===== config.mk =====
export PLATFORM = ihp-sg13g2
export DESIGN_NAME = add_sub64_seq
export DESIGN_NICKNAME = d
export VERILOG_FILES = /design/src/rtl/add_sub64_seq_pkg.sv /design/src/rtl/add_sub64_seq_add32_core.sv /design/src/rtl/add_sub64_seq.sv
export SDC_FILE = /design/constraint.sdc
export NUM_CORES = 1
export LEC_CHECK = 0
export ABC_AREA = 1
export BUFFER_PORTS_ARGS = -buffer_cell sg13g2_buf_1
export CORE_MARGIN = 22
export CORE_UTILIZATION = 42
export CTS_BUF_LIST = sg13g2_buf_16
export DETAILED_ROUTE_END_ITERATION = 10
export SLEW_MARGIN = 20
export SYNTH_ARGS = -nofsm -noshare
export SYNTH_HDL_FRONTEND = slang
export SYNTH_SLANG_ARGS = --single-unit

===== constraint.sdc =====
create_clock -name clk -period 6.65 [get_ports clk]
set_input_delay 1.33 -clock clk [delete_from_list [all_inputs] [get_ports clk]]
set_output_delay 1.33 -clock clk [all_outputs]
set_load 0.03 [all_outputs]

===== src/rtl/add_sub64_seq_pkg.sv =====
// Shared definitions for the sequential 64-bit add/subtract unit.
// Holds the operation encodings, the controller state enum and a small helper.
package add_sub64_seq_pkg;

    typedef enum logic [1:0] {
        OP_ADD64 = 2'b00,
        OP_ADC64 = 2'b01,
        OP_SUB64 = 2'b10,
        OP_RSB64 = 2'b11
    } op_e;

    typedef enum logic [1:0] {
        ST_IDLE = 2'b00,
        ST_LO   = 2'b01,
        ST_HI   = 2'b10,
        ST_DONE = 2'b11
    } state_e;

    // Subtract-type ops feed the adder with ~y and a forced carry-in of 1.
    function automatic logic op_inverts(input op_e o);
        return (o == OP_SUB64) || (o == OP_RSB64);
    endfunction

endpackage


===== src/rtl/add_sub64_seq_add32_core.sv =====
// 32-bit combinational adder shared by the low and high word passes.
// Ports: x, y (addends), cin (carry-in), sum (result), cout (carry-out).
module add32_core (
    input  logic [31:0] x,
    input  logic [31:0] y,
    input  logic        cin,
    output logic [31:0] sum,
    output logic        cout
);

    logic [32:0] full;

    assign full = {1'b0, x} + {1'b0, y} + {32'd0, cin};
    assign sum  = full[31:0];
    assign cout = full[32];

endmodule


===== src/rtl/add_sub64_seq.sv =====
// Sequential 64-bit ADD/ADC/SUB/RSB built on one time-shared 32-bit adder.
// Ports: clk, rst (sync, active-high), start/op/a/b request; busy, done, s, n/z/c/v results.
module add_sub64_seq
    import add_sub64_seq_pkg::*;
(
    input  logic        clk,
    input  logic        rst,
    input  logic        start,
    input  logic [1:0]  op,
    input  logic [63:0] a,
    input  logic [63:0] b,
    output logic        busy,
    output logic        done,
    output logic [63:0] s,
    output logic        n,
    output logic        z,
    output logic        c,
    output logic        v
);

    state_e      state;
    op_e         op_in;
    op_e         op_r;
    logic [63:0] x_r;
    logic [63:0] y_r;
    logic        cin_sel;
    logic [31:0] s_lo;
    logic        k;
    logic        zlo;

    logic [63:0] y_eff;
    logic        cin_lo;
    logic        hi_sel;
    logic [31:0] add_x;
    logic [31:0] add_y;
    logic        add_cin;
    logic [31:0] add_sum;
    logic        add_cout;

    assign op_in = op_e'(op);

    // Operand conditioning: subtract-type ops add the one's complement.
    always_comb begin
        y_eff = op_inverts(op_r) ? ~y_r : y_r;
        unique case (op_r)
            OP_ADD64: cin_lo = 1'b0;
            OP_ADC64: cin_lo = cin_sel;
            OP_SUB64: cin_lo = 1'b1;
            OP_RSB64: cin_lo = 1'b1;
            default:  cin_lo = 1'b0;
        endcase
    end

    // Word select for the shared adder: low word in LO, high word in HI.
    always_comb begin
        hi_sel  = (state == ST_HI);
        add_x   = hi_sel ? x_r[63:32]   : x_r[31:0];
        add_y   = hi_sel ? y_eff[63:32] : y_eff[31:0];
        add_cin = hi_sel ? k            : cin_lo;
    end

    add32_core u_add (
        .x    (add_x),
        .y    (add_y),
        .cin  (add_cin),
        .sum  (add_sum),
        .cout (add_cout)
    );

    always_ff @(posedge clk) begin
        if (rst) begin
            state   <= ST_IDLE;
            busy    <= 1'b0;
            done    <= 1'b0;
            s       <= 64'd0;
            n       <= 1'b0;
            z       <= 1'b0;
            c       <= 1'b0;
            v       <= 1'b0;
            op_r    <= OP_ADD64;
            x_r     <= 64'd0;
            y_r     <= 64'd0;
            cin_sel <= 1'b0;
            s_lo    <= 32'd0;
            k       <= 1'b0;
            zlo     <= 1'b0;
        end else begin
            unique case (state)
                ST_IDLE: begin
                    done <= 1'b0;
                    if (start) begin
                        op_r    <= op_in;
                        // Reverse subtract swaps operands so it computes b - a.
                        x_r     <= (op_in == OP_RSB64) ? b : a;
                        y_r     <= (op_in == OP_RSB64) ? a : b;
                        cin_sel <= c;
                        busy    <= 1'b1;
                        state   <= ST_LO;
                    end
                end
                ST_LO: begin
                    s_lo  <= add_sum;
                    k     <= add_cout;
                    zlo   <= (add_sum == 32'd0);
                    state <= ST_HI;
                end
                ST_HI: begin
                    s     <= {add_sum, s_lo};
                    c     <= add_cout;
                    n     <= add_sum[31];
                    z     <= zlo & (add_sum == 32'd0);
                    v     <= (x_r[63] == y_eff[63]) & (add_sum[31] != x_r[63]);
                    done  <= 1'b1;
                    state <= ST_DONE;
                end
                ST_DONE: begin
                    done  <= 1'b0;
                    busy  <= 1'b0;
                    state <= ST_IDLE;
                end
                default: begin
                    busy  <= 1'b0;
                    done  <= 1'b0;
                    state <= ST_IDLE;
                end
            endcase
        end
    end

endmodule


; ---- Word level (Yosys, flattened, before mapping)
; Cells that the tools add are included.
[word_totals]
ff_bits = 237
input_bits = 133
output_inout_bits = 70
elab_cells = 52
[op_classes]
n_addsub = 2
eq_ne = 10
n_mux = 12
n_bitwise = 3
reduce_logical = 10
[ops]
columns = op, count
row1 = $mux W64, 3
row2 = $mux W32, 2
row3 = $not A64 Y64, 1
row4 = $add A32 B32 Y33, 1
row5 = $add A33 B1 Y33, 1
row6 = $logic_not A32 Y1, 1
row7 = $eq A2 B2 Y1 const B, 5
row8 = $pmux W2 S4, 1
row9 = $eq A2 B1 Y1 const B, 2
row10 = $logic_not A2 Y1, 2
row11 = $pmux W1 S2, 2
row12 = $reduce_and A2 Y1, 2
row13 = $reduce_bool A2 Y1, 2
row14 = $reduce_or A2 Y1, 2
row15 = $pmux W1 S3, 1
row16 = $and A1 B1 Y1, 2
row17 = $mux W1, 2
row18 = $mux W2, 1
row19 = $ne A2 B2 Y1 const B, 1
row20 = $eq A1 B1 Y1, 1
row21 = $logic_or A1 B1 Y1, 1
row22 = $ne A1 B1 Y1, 1

; ---- Depth between registers and ports, before layout
; Gate-level depths: netlist (run 1).
[depth]
word_depth = 8
depth_mapped = 41
mapped_depth_nobuf = 41

; ---- Cells and area by module
; Synthesis (run 1) repeated with hierarchy kept, for this count alone.
[unflattened]
hier_cells = 1662
area_unflattened_um2 = 24416.4
[by_module_without_submodules]
columns = mod, instances, cells_per_inst, area_per_inst_um2, seq_area_each_um2
row1 = add_sub64_seq, 1, 1367, 21885.3, 11561.4
row2 = add32_core, 1, 295, 2531.1, 0.0

; ---- Worst setup path after synthesis (run 1)
; OpenSTA, ideal clock, no wires.
[synth_timing]
path_type = register to register
start = register state[1]
end = register z
setup_ns = 0.126
arrival_time_ns = 2.535
required_ns = 6.524
slack_ns = 3.989
stages_incl_launch_ff = 30
path_buffers = 11
synth_period_minus_slack_ns = 2.661
cell_sequence = dfrbpq_1 buf_8 nand2_2 buf_8 buf_8 buf_8 buf_8 buf_8 buf_8 buf_8 buf_8 buf_8 buf_4 o21ai_1 xnor2_1 nand2_1 nor2b_1 inv_1 nor2_1 a221oi_1 nand2_2 nand2_2 nand2_2 xnor2_1 nand2_2 nor2_2 nand3_1 nor2_2 nand3_1 a21oi_1
[synth_via]
elab_chain_len = 6
elab_cells_between_ends = 8
classes_between = add/sub: 2 / eq/ne: 1 / mux: 3 / bitwise: 1 / reduce/logical: 1
[synth_rtl]
columns = element, line_no
row1 = "start, declared", add_sub64_seq.sv:21  ; state_e state;
row2 = "start signal, assigned", add_sub64_seq.sv:72  ; state <= ST_IDLE;
row3 = "start signal, assigned", add_sub64_seq.sv:98  ; state <= ST_LO;
row4 = "start signal, assigned", add_sub64_seq.sv:105  ; state <= ST_HI;
row5 = $eq A2 B2 Y1 (*), "add_sub64_seq.sv:56, add_sub64_seq.sv:88"
row6 = $mux W32 (on tied branches), "add_sub64_seq.sv:57, add_sub64_seq.sv:58"
row7 = $add A32 B32 Y33, add_sub64_seq_add32_core.sv:13  ; assign full = {1'b0, x} + {1'b0, y} + {32'd0, cin};
row8 = $add A33 B1 Y33, add_sub64_seq_add32_core.sv:13
row9 = $logic_not A32 Y1, add_sub64_seq.sv:111  ; z <= zlo & (add_sum == 32'd0);
row10 = $and A1 B1 Y1, add_sub64_seq.sv:111
row11 = "end signal, assigned", add_sub64_seq.sv:111
row12 = "end, declared", add_sub64_seq.sv:16  ; output logic z,
; Every way passes the cells marked *; elsewhere a longest branch is shown, timed or not.
; A chain may end at the register's enable or synchronous reset.

; ---- Final worst setup path (run 1)
[layout_timing]
start = register state[0]
end = register z
; Same word-level chain as after synthesis.

==> metrics.md, run 1 <==
| Metric | Value |
|---|---|
| Status | `complete, no violations` |
| Post-Synthesis Cells | `1624` |
| Layout Cells excl Fill | `2150` |
| Routability Congestion | `0.547` |
| Metal3 Wirelength | `25700 um` |
| Peak Freq | `235 MHz` |
| Root buf cell | `buf_16` |
| Setup TNS | `0 ns` |
| Top FF cell, synth | `dfrbpq_1` |
| Layout Skew | `0.00788 ns` |
| Cells after DPL | `2108` |
| Metal4 Wirelength | `934 um` |
| Final setup fails | `0` |
| Max_slew headroom | `84.1%` |
| CTS tree | `done` |
| First-pass GRT wire length | `82100 um` |
| Die H | `283 um` |
| Fillers | `3336` |
| Share of layout cells above drive strength 1 | `3.86%` |
| Max FO, Critical Path | `8` |
| Final nets | `2282` |
| Hold-fix buffers, CTS | `0` |
| Post-layout minimum cycle time | `4.26 ns` |
| Post-DP Area | `27200 sq um` |
| Period utilization | `64.0%` |
| Top cells by area, synth | `dfrbpq_1 (48%), a21oi_1 (9.5%), nand2_1 (8.1%)` |
| Post-CTS setup buffers | `0` |
| Clock insertion delay at the later pin of the skew report | `0.26 ns` |
| IR drop worst, VDD | `4.07 mV` |
| Count of different cell masters after synthesis | `30` |
| Die width | `283 um` |
| Area leader, netlist | `dfrbpq_1` |
| Via-per-instance ratio | `5.64` |
| Slowest Stage Delay on Critical Path | `0.21 ns` |
| CTS Buf Count | `39` |
| Worst-margin pin slew | `0.398 ns` |
| Core footprint | `56800 sq um` |
| Max-fanout violation count | `0` |
| Clock buffer depth | `3` |
| Vias in the first global route | `12747` |
| Antenna violations before repair | `0` |
| H-tree levels | `3` |
| # port buffers | `202` |
| Syn avg cell area | `14.8 sq um` |
| Detailed-route DRC error count | `0` |
| GRT Util Overall | `8.60%` |
| Largest net degree at the start of global routing | `9` |
| Sequential cell area fraction in the yosys report | `48.2%` |
| N_taps | `0` |
| Via count | `12117` |
| Fin. max-slew vios | `0` |
| Max cap viols | `0` |
| Setup crit end kind | `flop` |
| Syn-to-layout area delta | `21.3%` |
| Most common cell in the netlist | `nand2_1` |
| Ant. Diodes | `0` |
| Power Density | `142 nW/um^2` |
| Wire length per cell | `24.5 um` |
| Routed Antenna Nets | `0` |
| Commonest cells post-synth | `nand2_1 (269), a21oi_1 (252), dfrbpq_1 (236)` |
| Hpwl dp | `43500 um` |
| Finished Cell Area | `29100 sq um` |
| Utilization after layout | `51.2%` |
| Most common cell on crit path | `buf_1` |
| Fin. Hold Viols | `0` |
| Final hold slack | `0.280 ns` |
| Post-CTS Resized | `0` |
| Max stage delay cell, worst path | `dfrbpq_1` |
| Initial Util | `42.2%` |
| First-pass DRT Iterations | `4` |
| Clock transition at path regs | `0.02 ns` |
| Flops & latches, synth | `236` |
| Overflow after GRT | `0` |
| Metal2 wire length | `25900 um` |
| Critical path class | `flop to flop` |
| Die area | `80100 sq um` |
| Iteration-0 DRC Markers | `580` |
| Worst path arrival time | `4.38 ns` |
| Worst hold path class | `flop to flop` |
| LEAKAGE | `1860 nW` |
| Synth top area share | `48.2%` |
| CP required | `6.78 ns` |
| Max layer used | `Metal4` |
| CP startpoint kind | `flop` |
| Clk sink count | `236` |
| YS warnings | `1` |
| Drt total wl | `52600 um` |
| IO Count | `203` |
| Num rows | `63` |
| Synthesized area | `24000 sq um` |
| Unrepaired setup endpoints after global routing | `false` |
-- power breakdown --
part	total (mW)	switching (mW)	internal, mW
Combinational	0.646	0.439	0.207
Sequential	2.13	0.0412	2.09
Clock	1.34	0.444	0.898
-- worst max-delay path, delay by kind of cell (launching register included) --
| kind | cells | cell delay (ns) |
|---|---|---|
| AOI/OAI and AO/OA | 3 | 0.29 |
| xor gates and xnor gates | 2 | 0.27 |
| buffers and inverters | 13 | 2.12 |
| DFF | 1 | 0.21 |
| and+or+nand+nor | 13 | 1.23 |
-- registers in the layout (all words and copies together), names as in the netlist --
name and flops:
s 64, x_r 64, y_r 64, s_lo 32
op_r 2, state 2, busy 1, c 1
cin_sel 1, done 1, k 1, v 1
z 1, zlo 1
-- metal layers --
layer / vias up / track usage, %
Metal3: 180 / 15.2
Metal5: - / 0
Metal4: 0 / 0
Metal2: 5438 / 19.6
Metal1: 6499 / -
-- through the flow --
step	worst slack [ns]	power (mW)
after CTS	2.39	4.14
after global placement	2.53	2.78
after global routing	1.85	4.29
after detailed placement	2.41	2.80
after floorplan	3.99	2.60
final	2.39	4.12
-- cell usage in the layout (no fill, tap or decap), drive strengths merged --
| cell type | count |
|---|---|
| a21oi | 253 |
| a221oi | 133 |
| a22oi | 1 |
| and2 | 8 |
| buf | 415 |
| dfrbpq | 236 |
| inv | 209 |
| nand2 | 302 |
| nand2b | 17 |
| nand3 | 18 |
| nand4 | 3 |
| nor2 | 70 |
| nor2b | 9 |
| nor3 | 3 |
| o21ai | 173 |
| or2 | 3 |
| tiehi | 236 |
| xnor2 | 49 |
| xor2 | 12 |
-- worst paths after layout --
check / startpoint / to / slack [ns] / cells past startpoint
worst min-delay path: s[26] / s[26] / 0.28 / 2
worst max register to register: state[0] / z / 2.39 / 31
worst min register to register: s[26] / s[26] / 0.28 / 2
worst max-delay path: state[0] / z / 2.39 / 31
-- cells by family (layout without fill, tap and decap cells) --
group / after synthesis / in the layout / synth area share, %
AOI/OAI and AO/OA: 560 / 560 / 24.2
xor gates and xnor gates: 61 / 61 / 3.69
buffers and inverters: 333 / 624 / 9.68
DFF: 236 / 236 / 48.2
other: 1 / 236 / 0.0303
and+or+nand+nor: 433 / 433 / 14.2
-- cell type report --
type	count	area, sq um	area share, %
flip-flops and latches	236	11600	39.7
multi-input cells	1054	10100	34.7
repair buffers	374	2710	9.33
clock buffers	41	1860	6.39
tie cells	236	1710	5.89
inverters	208	1140	3.92
clock inverters	1	10.9	0.0374
(Power assumes the default switching activity.)
==> inputs of run 2 (changes only) <==
- clock period: 6.65 -> 4.15 ns (I/O delays scaled with it)
==> run 2 against run 1 <==
Clock power rose by 60%. Utilization rose by 0.10 points. Final area rose by 0.20%. Clock skew fell by 0.00096 ns. Critical endpoint is now zlo. Largest power group unchanged.
==> metrics.md, run 2 (same netlist as run 1, synthesis figures left out) <==
| Metric | Value |
|---|---|
| Iteration-0 DRC Markers | `504 (-13%)` |
| Unrepaired setup endpoints after global routing | `false` |
| Hold-fix buffers, CTS | `0 (unchanged)` |
| Fin. Hold Viols | `0 (unchanged)` |
| Core footprint | `56800 sq um (unchanged)` |
| Die H | `283 um (unchanged)` |
| GRT Util Overall | `8.56% (-0.047 points)` |
| LEAKAGE | `1860 nW (-0.10%)` |
| Setup TNS | `0 ns (unchanged)` |
| Worst-margin pin slew | `0.298 ns (-0.0994 ns)` |
| Most frequent cells in the layout | `buf_1 (382), nand2_1 (269), a21oi_1 (252)` |
| Final nets | `2290 (+0.35%)` |
| Max FO, Critical Path | `8 (unchanged)` |
| Routed Antenna Nets | `0 (unchanged)` |
| Syn-to-layout area delta | `21.5%` |
| Largest net degree at the start of global routing | `9 (unchanged)` |
| Post-CTS setup buffers | `0 (unchanged)` |
| H-tree levels | `3 (unchanged)` |
| Share of layout cells above drive strength 1 | `3.85% (-0.014 points)` |
| Detailed-route DRC error count | `0 (unchanged)` |
| Power Total | `6.60 mW (+60%)` |
| Worst hold endpoint | `s[25]` |
| Setup crit end kind | `flop` |
| CTS Buf Count | `39 (unchanged)` |
| Root buf cell | `buf_16` |
| Worst Hold Depth | `2 (unchanged)` |
| Ant. Diodes | `0 (unchanged)` |
| Max layer used | `Metal4` |
| Hpwl dp | `43100 um (-0.87%)` |
| Max stage delay cell, worst path | `dfrbpq_1` |
| Multi-input logic area | `10100 sq um (unchanged)` |
| Max-fanout violation count | `0 (unchanged)` |
| Clk sink count | `236 (unchanged)` |
| Num rows | `63 (unchanged)` |
| Top Registers | `s: 64 flops, x_r: 64 flops, y_r: 64 flops` |
| Max_slew headroom | `88.1% (+4.0 points)` |
| Metal4 Wirelength | `1010 um (+8.4%)` |
| Routability Congestion | `0.542 (-0.79%)` |
| CP required | `4.27 ns (-2.51 ns)` |
| Wire length per cell | `24.3 um (-0.81%)` |
| First-pass GRT wire length | `81700 um (-0.54%)` |
| Reg2Reg Launch Point | `state[0]` |
| Vias in the first global route | `12682 (-0.51%)` |
| Clock insertion delay at the later pin of the skew report | `0.26 ns (about the same)` |
| Most common cell on crit path | `buf_1` |
| Layout Skew | `0.00692 ns (-0.000959 ns)` |
| First-pass DRT Iterations | `4 (unchanged)` |
| Post-CTS Resized | `0 (unchanged)` |
| Via-per-instance ratio | `5.60 (-0.61%)` |
| Post-layout minimum cycle time | `3.54 ns (-0.719 ns)` |
| R2r worst-path depth | `28 (-9.7%)` |
| Metal2 wire length | `25600 um (-1.2%)` |
| Initial Util | `42.2% (unchanged)` |
| Finished Cell Area | `29200 sq um (+0.20%)` |
| CP startpoint kind | `flop` |
| # port buffers | `202 (unchanged)` |
| IO Count | `203 (unchanged)` |
| Overflow after GRT | `0 (unchanged)` |
| Fin. max-slew vios | `0 (unchanged)` |
| Status | `complete, no violations` |
| Die area | `80100 sq um (unchanged)` |
| Worst path arrival time | `3.66 ns (-0.72 ns)` |
| Period utilization | `85.3% (+21 points)` |
| CTS tree | `done` |
| Fillers | `3356 (+0.60%)` |
| Power Density | `226 nW/um^2 (+60%)` |
| Worst r2r dst | `zlo` |
| Antenna violations before repair | `0 (unchanged)` |
| N_taps | `0 (unchanged)` |
| IR drop worst, VDD | `7.47 mV (+84%)` |
| Max cap viols | `0 (unchanged)` |
| Metal3 Wirelength | `25700 um (about the same)` |
| Peak Freq | `283 MHz (+20%)` |
| R2R setup slack | `0.61 ns (-1.78 ns)` |
| FF+latch area | `11600 sq um (unchanged)` |
| Final setup fails | `0 (unchanged)` |
| Die width | `283 um (unchanged)` |
| Critical path class | `flop to flop` |
| Worst hold path class | `flop to flop` |
| Clock transition at path regs | `0.02 ns (about the same)` |
| Drt total wl | `52400 um (-0.44%)` |
| Slowest Stage Delay on Critical Path | `0.20 ns (about the same)` |
| Commonest non-fill, non-tap cell in the layout | `buf_1` |
| Post-DP Area | `27300 sq um (+0.21%)` |
| Clock buffer depth | `3 (unchanged)` |
| Via count | `12088 (-0.24%)` |
| Worst hold start | `s[25]` |
| CP Launch Point | `state[0]` |
run 2: cell types whose count changed in the layout (fill, tap and decap cells not counted), sizes merged:
| cell | before | now |
|---|---|---|
| buf | 415 | 423 |
run 2: per-layer routing:
layer | GRT usage [%] | up-vias
Metal1 | - | 6500
Metal2 | 19.5 | 5409
Metal3 | 15.1 | 179
Metal4 | 0.0322 | 0
Metal5 | 0 | -
run 2: metrics by stage:
| stage | std cells | hold WS [ns] | util [%] | setup WS (ns) |
|---|---|---|---|---|
| 4_1_cts | 2158 | 0.285 | 51.3 | 0.628 |
| 3_5_place_dp | 2116 | 0.278 | 48.0 | 0.645 |
| 6_report | 2158 | 0.280 | 51.3 | 0.611 |
| 3_3_place_gp | 2116 | 0.275 | 48.0 | 0.663 |
| 2_1_floorplan | 1859 | 0.267 | - | 1.49 |
| 5_1_grt | 2158 | 0.297 | 51.3 | 0.149 |
run 2: worst max-delay path by stage:
stage,cells past startpoint,end
2_1_floorplan,29,z
4_1_cts,26,zlo
6_report,28,zlo
3_5_place_dp,26,z
3_3_place_gp,28,z
5_1_grt,26,z
run 2: power by group:
part	internal, mW	total (mW)	switching, mW
Combinational	0.333	1.03	0.700
Clock	1.44	2.15	0.706
Sequential	3.35	3.42	0.0665
run 2: critical path: cells and delay by family (launching register included):
kind,cells,cell delay (ns)
AO/OA/AOI/OAI,3,0.34
XOR/XNOR,1,0.17
buffers and inverters,10,1.60
flip-flops,1,0.20
AND/OR/NAND/NOR,14,1.10
run 2: final cells by class:
class / count / share of cell area, %
tie cells: 236 / 5.88
repair buffers: 382 / 9.51
clock buffers: 41 / 6.38
clock inverters: 1 / 0.0373
inverters: 208 / 3.91
multi-input cells: 1054 / 34.6
flip-flops and latches: 236 / 39.7
==> inputs of run 3 (changes only) <==
- HOLD_SLACK_MARGIN: default -> 0.03
- clock period: 4.15 -> 4.4 ns (I/O delays scaled with it)
==> run 3 against run 2 <==
Clock power decreased by 6%. Non-clock buffer count decreased by 2. Critical path depth increased by 2. Sequential cell count is the same. Maximum frequency fell by 4.1%. Final area about the same. Global-route usage decreased by 0.12 points. First-iteration DRC count rose by 16%. Total power shrank 5.6%. Die area stayed put. Wire length fell by 0.44%. Critical endpoint is now z.
==> metrics.md, run 3 (same netlist as run 1, synthesis figures left out) <==
| Metric | Value |
|---|---|
| Status | `complete, no violations` |
| Layout Skew | `0.00508 ns (-0.00184 ns)` |
| Place WS | `0.760 ns (+0.114 ns)` |
| Vias in the first global route | `12510 (-1.4%)` |
| First-pass GRT wire length | `80700 um (-1.2%)` |
| Commonest non-fill, non-tap cell in the layout | `buf_1` |
| Die width | `283 um (unchanged)` |
| CTS Buf Count | `39 (unchanged)` |
| Worst-margin pin slew | `0.292 ns (-0.00664 ns)` |
| Final setup fails | `0 (unchanged)` |
| CP startpoint kind | `flop` |
| Utilization after layout | `51.3% (about the same)` |
| First-pass DRT Iterations | `5 (+1)` |
| Post-CTS setup buffers | `0 (unchanged)` |
| CP required | `4.53 ns (+0.26 ns)` |
| Final nets | `2288 (-0.087%)` |
| CTS tree | `done` |
| R2R setup slack | `0.71 ns (+0.10 ns)` |
| Antenna violations before repair | `0 (unchanged)` |
| Peak Freq | `271 MHz (-4.1%)` |
| Max-fanout violation count | `0 (unchanged)` |
| Most frequent cells in the layout | `buf_1 (378), nand2_1 (269), a21oi_1 (252)` |
| Clock insertion delay at the later pin of the skew report | `0.26 ns (about the same)` |
| LEAKAGE | `1850 nW (-0.49%)` |
| Num rows | `63 (unchanged)` |
| Routed Antenna Nets | `0 (unchanged)` |
| Layout Cells excl Fill | `2156 (-0.093%)` |
| Clock transition at path regs | `0.03 ns (about the same)` |
| Wire length per cell | `24.2 um (-0.35%)` |
| Metal4 Wirelength | `935 um (-7.6%)` |
| Unrepaired setup endpoints after global routing | `false` |
| Initial Util | `42.2% (unchanged)` |
| GRT Util Overall | `8.44% (-0.12 points)` |
| Core footprint | `56800 sq um (unchanged)` |
| Ant. Diodes | `0 (unchanged)` |
| Drt total wl | `52100 um (-0.44%)` |
| Via count | `12014 (-0.61%)` |
| H-tree levels | `3 (unchanged)` |
| Fillers | `3381 (+0.74%)` |
| Worst path arrival time | `3.82 ns (+0.16 ns)` |
| Overflow after GRT | `0 (unchanged)` |
| Detailed-route DRC error count | `0 (unchanged)` |
| Die area | `80100 sq um (unchanged)` |
| Post-layout minimum cycle time | `3.69 ns (+0.150 ns)` |
| Setup TNS | `0 ns (unchanged)` |
| Max FO, Critical Path | `8 (unchanged)` |
| N_taps | `0 (unchanged)` |
| Cells after DPL | `2114 (-0.095%)` |
| Root buf cell | `buf_16` |
| Clock buffer depth | `3 (unchanged)` |
| Fin. Hold Viols | `0 (unchanged)` |
| IR drop worst, VDD | `10.9 mV (+46%)` |
| Setup WS post-layout | `0.711 ns (+0.0996 ns)` |
| Largest net degree at the start of global routing | `9 (unchanged)` |
| Routability Congestion | `0.546 (+0.65%)` |
| Max_slew headroom | `88.4% (+0.26 points)` |
| Post-CTS Resized | `0 (unchanged)` |
| Die H | `283 um (unchanged)` |
| CP bufs+invs | `12 (+2)` |
| Max stage delay cell, worst path | `dfrbpq_1` |
| Hold-fix buffers, CTS | `0 (unchanged)` |
| Delay-heaviest family, CP | `buffers and inverters` |
| Period utilization | `83.8% (-1.4 points)` |
| Clk sink count | `236 (unchanged)` |
| IO Count | `203 (unchanged)` |
| Iteration-0 DRC Markers | `583 (+16%)` |
| Metal2 wire length | `26000 um (+1.6%)` |
| Setup crit end kind | `flop` |
| Max cap viols | `0 (unchanged)` |
| Critical path class | `flop to flop` |
| Slowest Stage Delay on Critical Path | `0.21 ns (about the same)` |
| Top Registers | `s: 64 flops, x_r: 64 flops, y_r: 64 flops` |
| # port buffers | `202 (unchanged)` |
| Power Density | `214 nW/um^2 (-5.5%)` |
| Most common cell on crit path | `buf_1` |
| Metal3 Wirelength | `25200 um (-2.2%)` |
| Via-per-instance ratio | `5.57 (-0.52%)` |
| Hpwl dp | `43100 um (about the same)` |
| Worst hold path class | `flop to flop` |
| Fin. max-slew vios | `0 (unchanged)` |
| Share of layout cells above drive strength 1 | `3.94% (+0.096 points)` |
| Syn-to-layout area delta | `21.5% (about the same)` |
## run 3: cell count changes in the layout (fill, tap and decap cells not counted), sizes merged
cell  before  now
buf      423  421
## run 3: worst min-delay path, cell delays in order (launching register included)
cell,delay [ns]
dfrbpq_1,0.17
inv_1,0.03
a21oi_1,0.05
## run 3: stage by stage
stage	cell area, sq um	hold WS [ns]	power (mW)
finish	29100	0.281	6.23
global placement	27300	0.275	4.21
floorplan	25700	0.267	3.93
CTS	29100	0.286	6.27
global route	29100	0.297	6.48
detailed placement	27300	0.279	4.23
## run 3: cell type report
class,count,area (sq um),area share [%]
clock inverters,1,10.9,0.0374
flip-flops and latches,236,11600,39.7
multi-input cells,1054,10100,34.6
tie cells,236,1710,5.88
inverters,208,1140,3.91
clock buffers,41,1860,6.38
repair buffers,380,2760,9.48
## run 3: report_power, final
group | switching (mW) | internal (mW)
combinational | 0.662 | 0.314
sequential | 0.0615 | 3.16
clock | 0.673 | 1.36
total | 1.40 | 4.83
## run 3: path summary, 6_finish.rpt
check / startpoint / endpoint / depth (start not counted)
worst min register to register: s[26] / s[26] / 2
worst min-delay path: s[26] / s[26] / 2
worst max register to register: state[0] / z / 30
worst max-delay path: state[0] / z / 30
## run 3: per-layer routing
| metal | global-route usage, % | vias to the layer above | part of all wire, % |
|---|---|---|---|
| Metal5 | 0 | - | 0 |
| Metal4 | 0 | 0 | 1.8 |
| Metal3 | 14.9 | 174 | 48 |
| Metal2 | 19.2 | 5332 | 50 |
| Metal1 | - | 6508 | - |
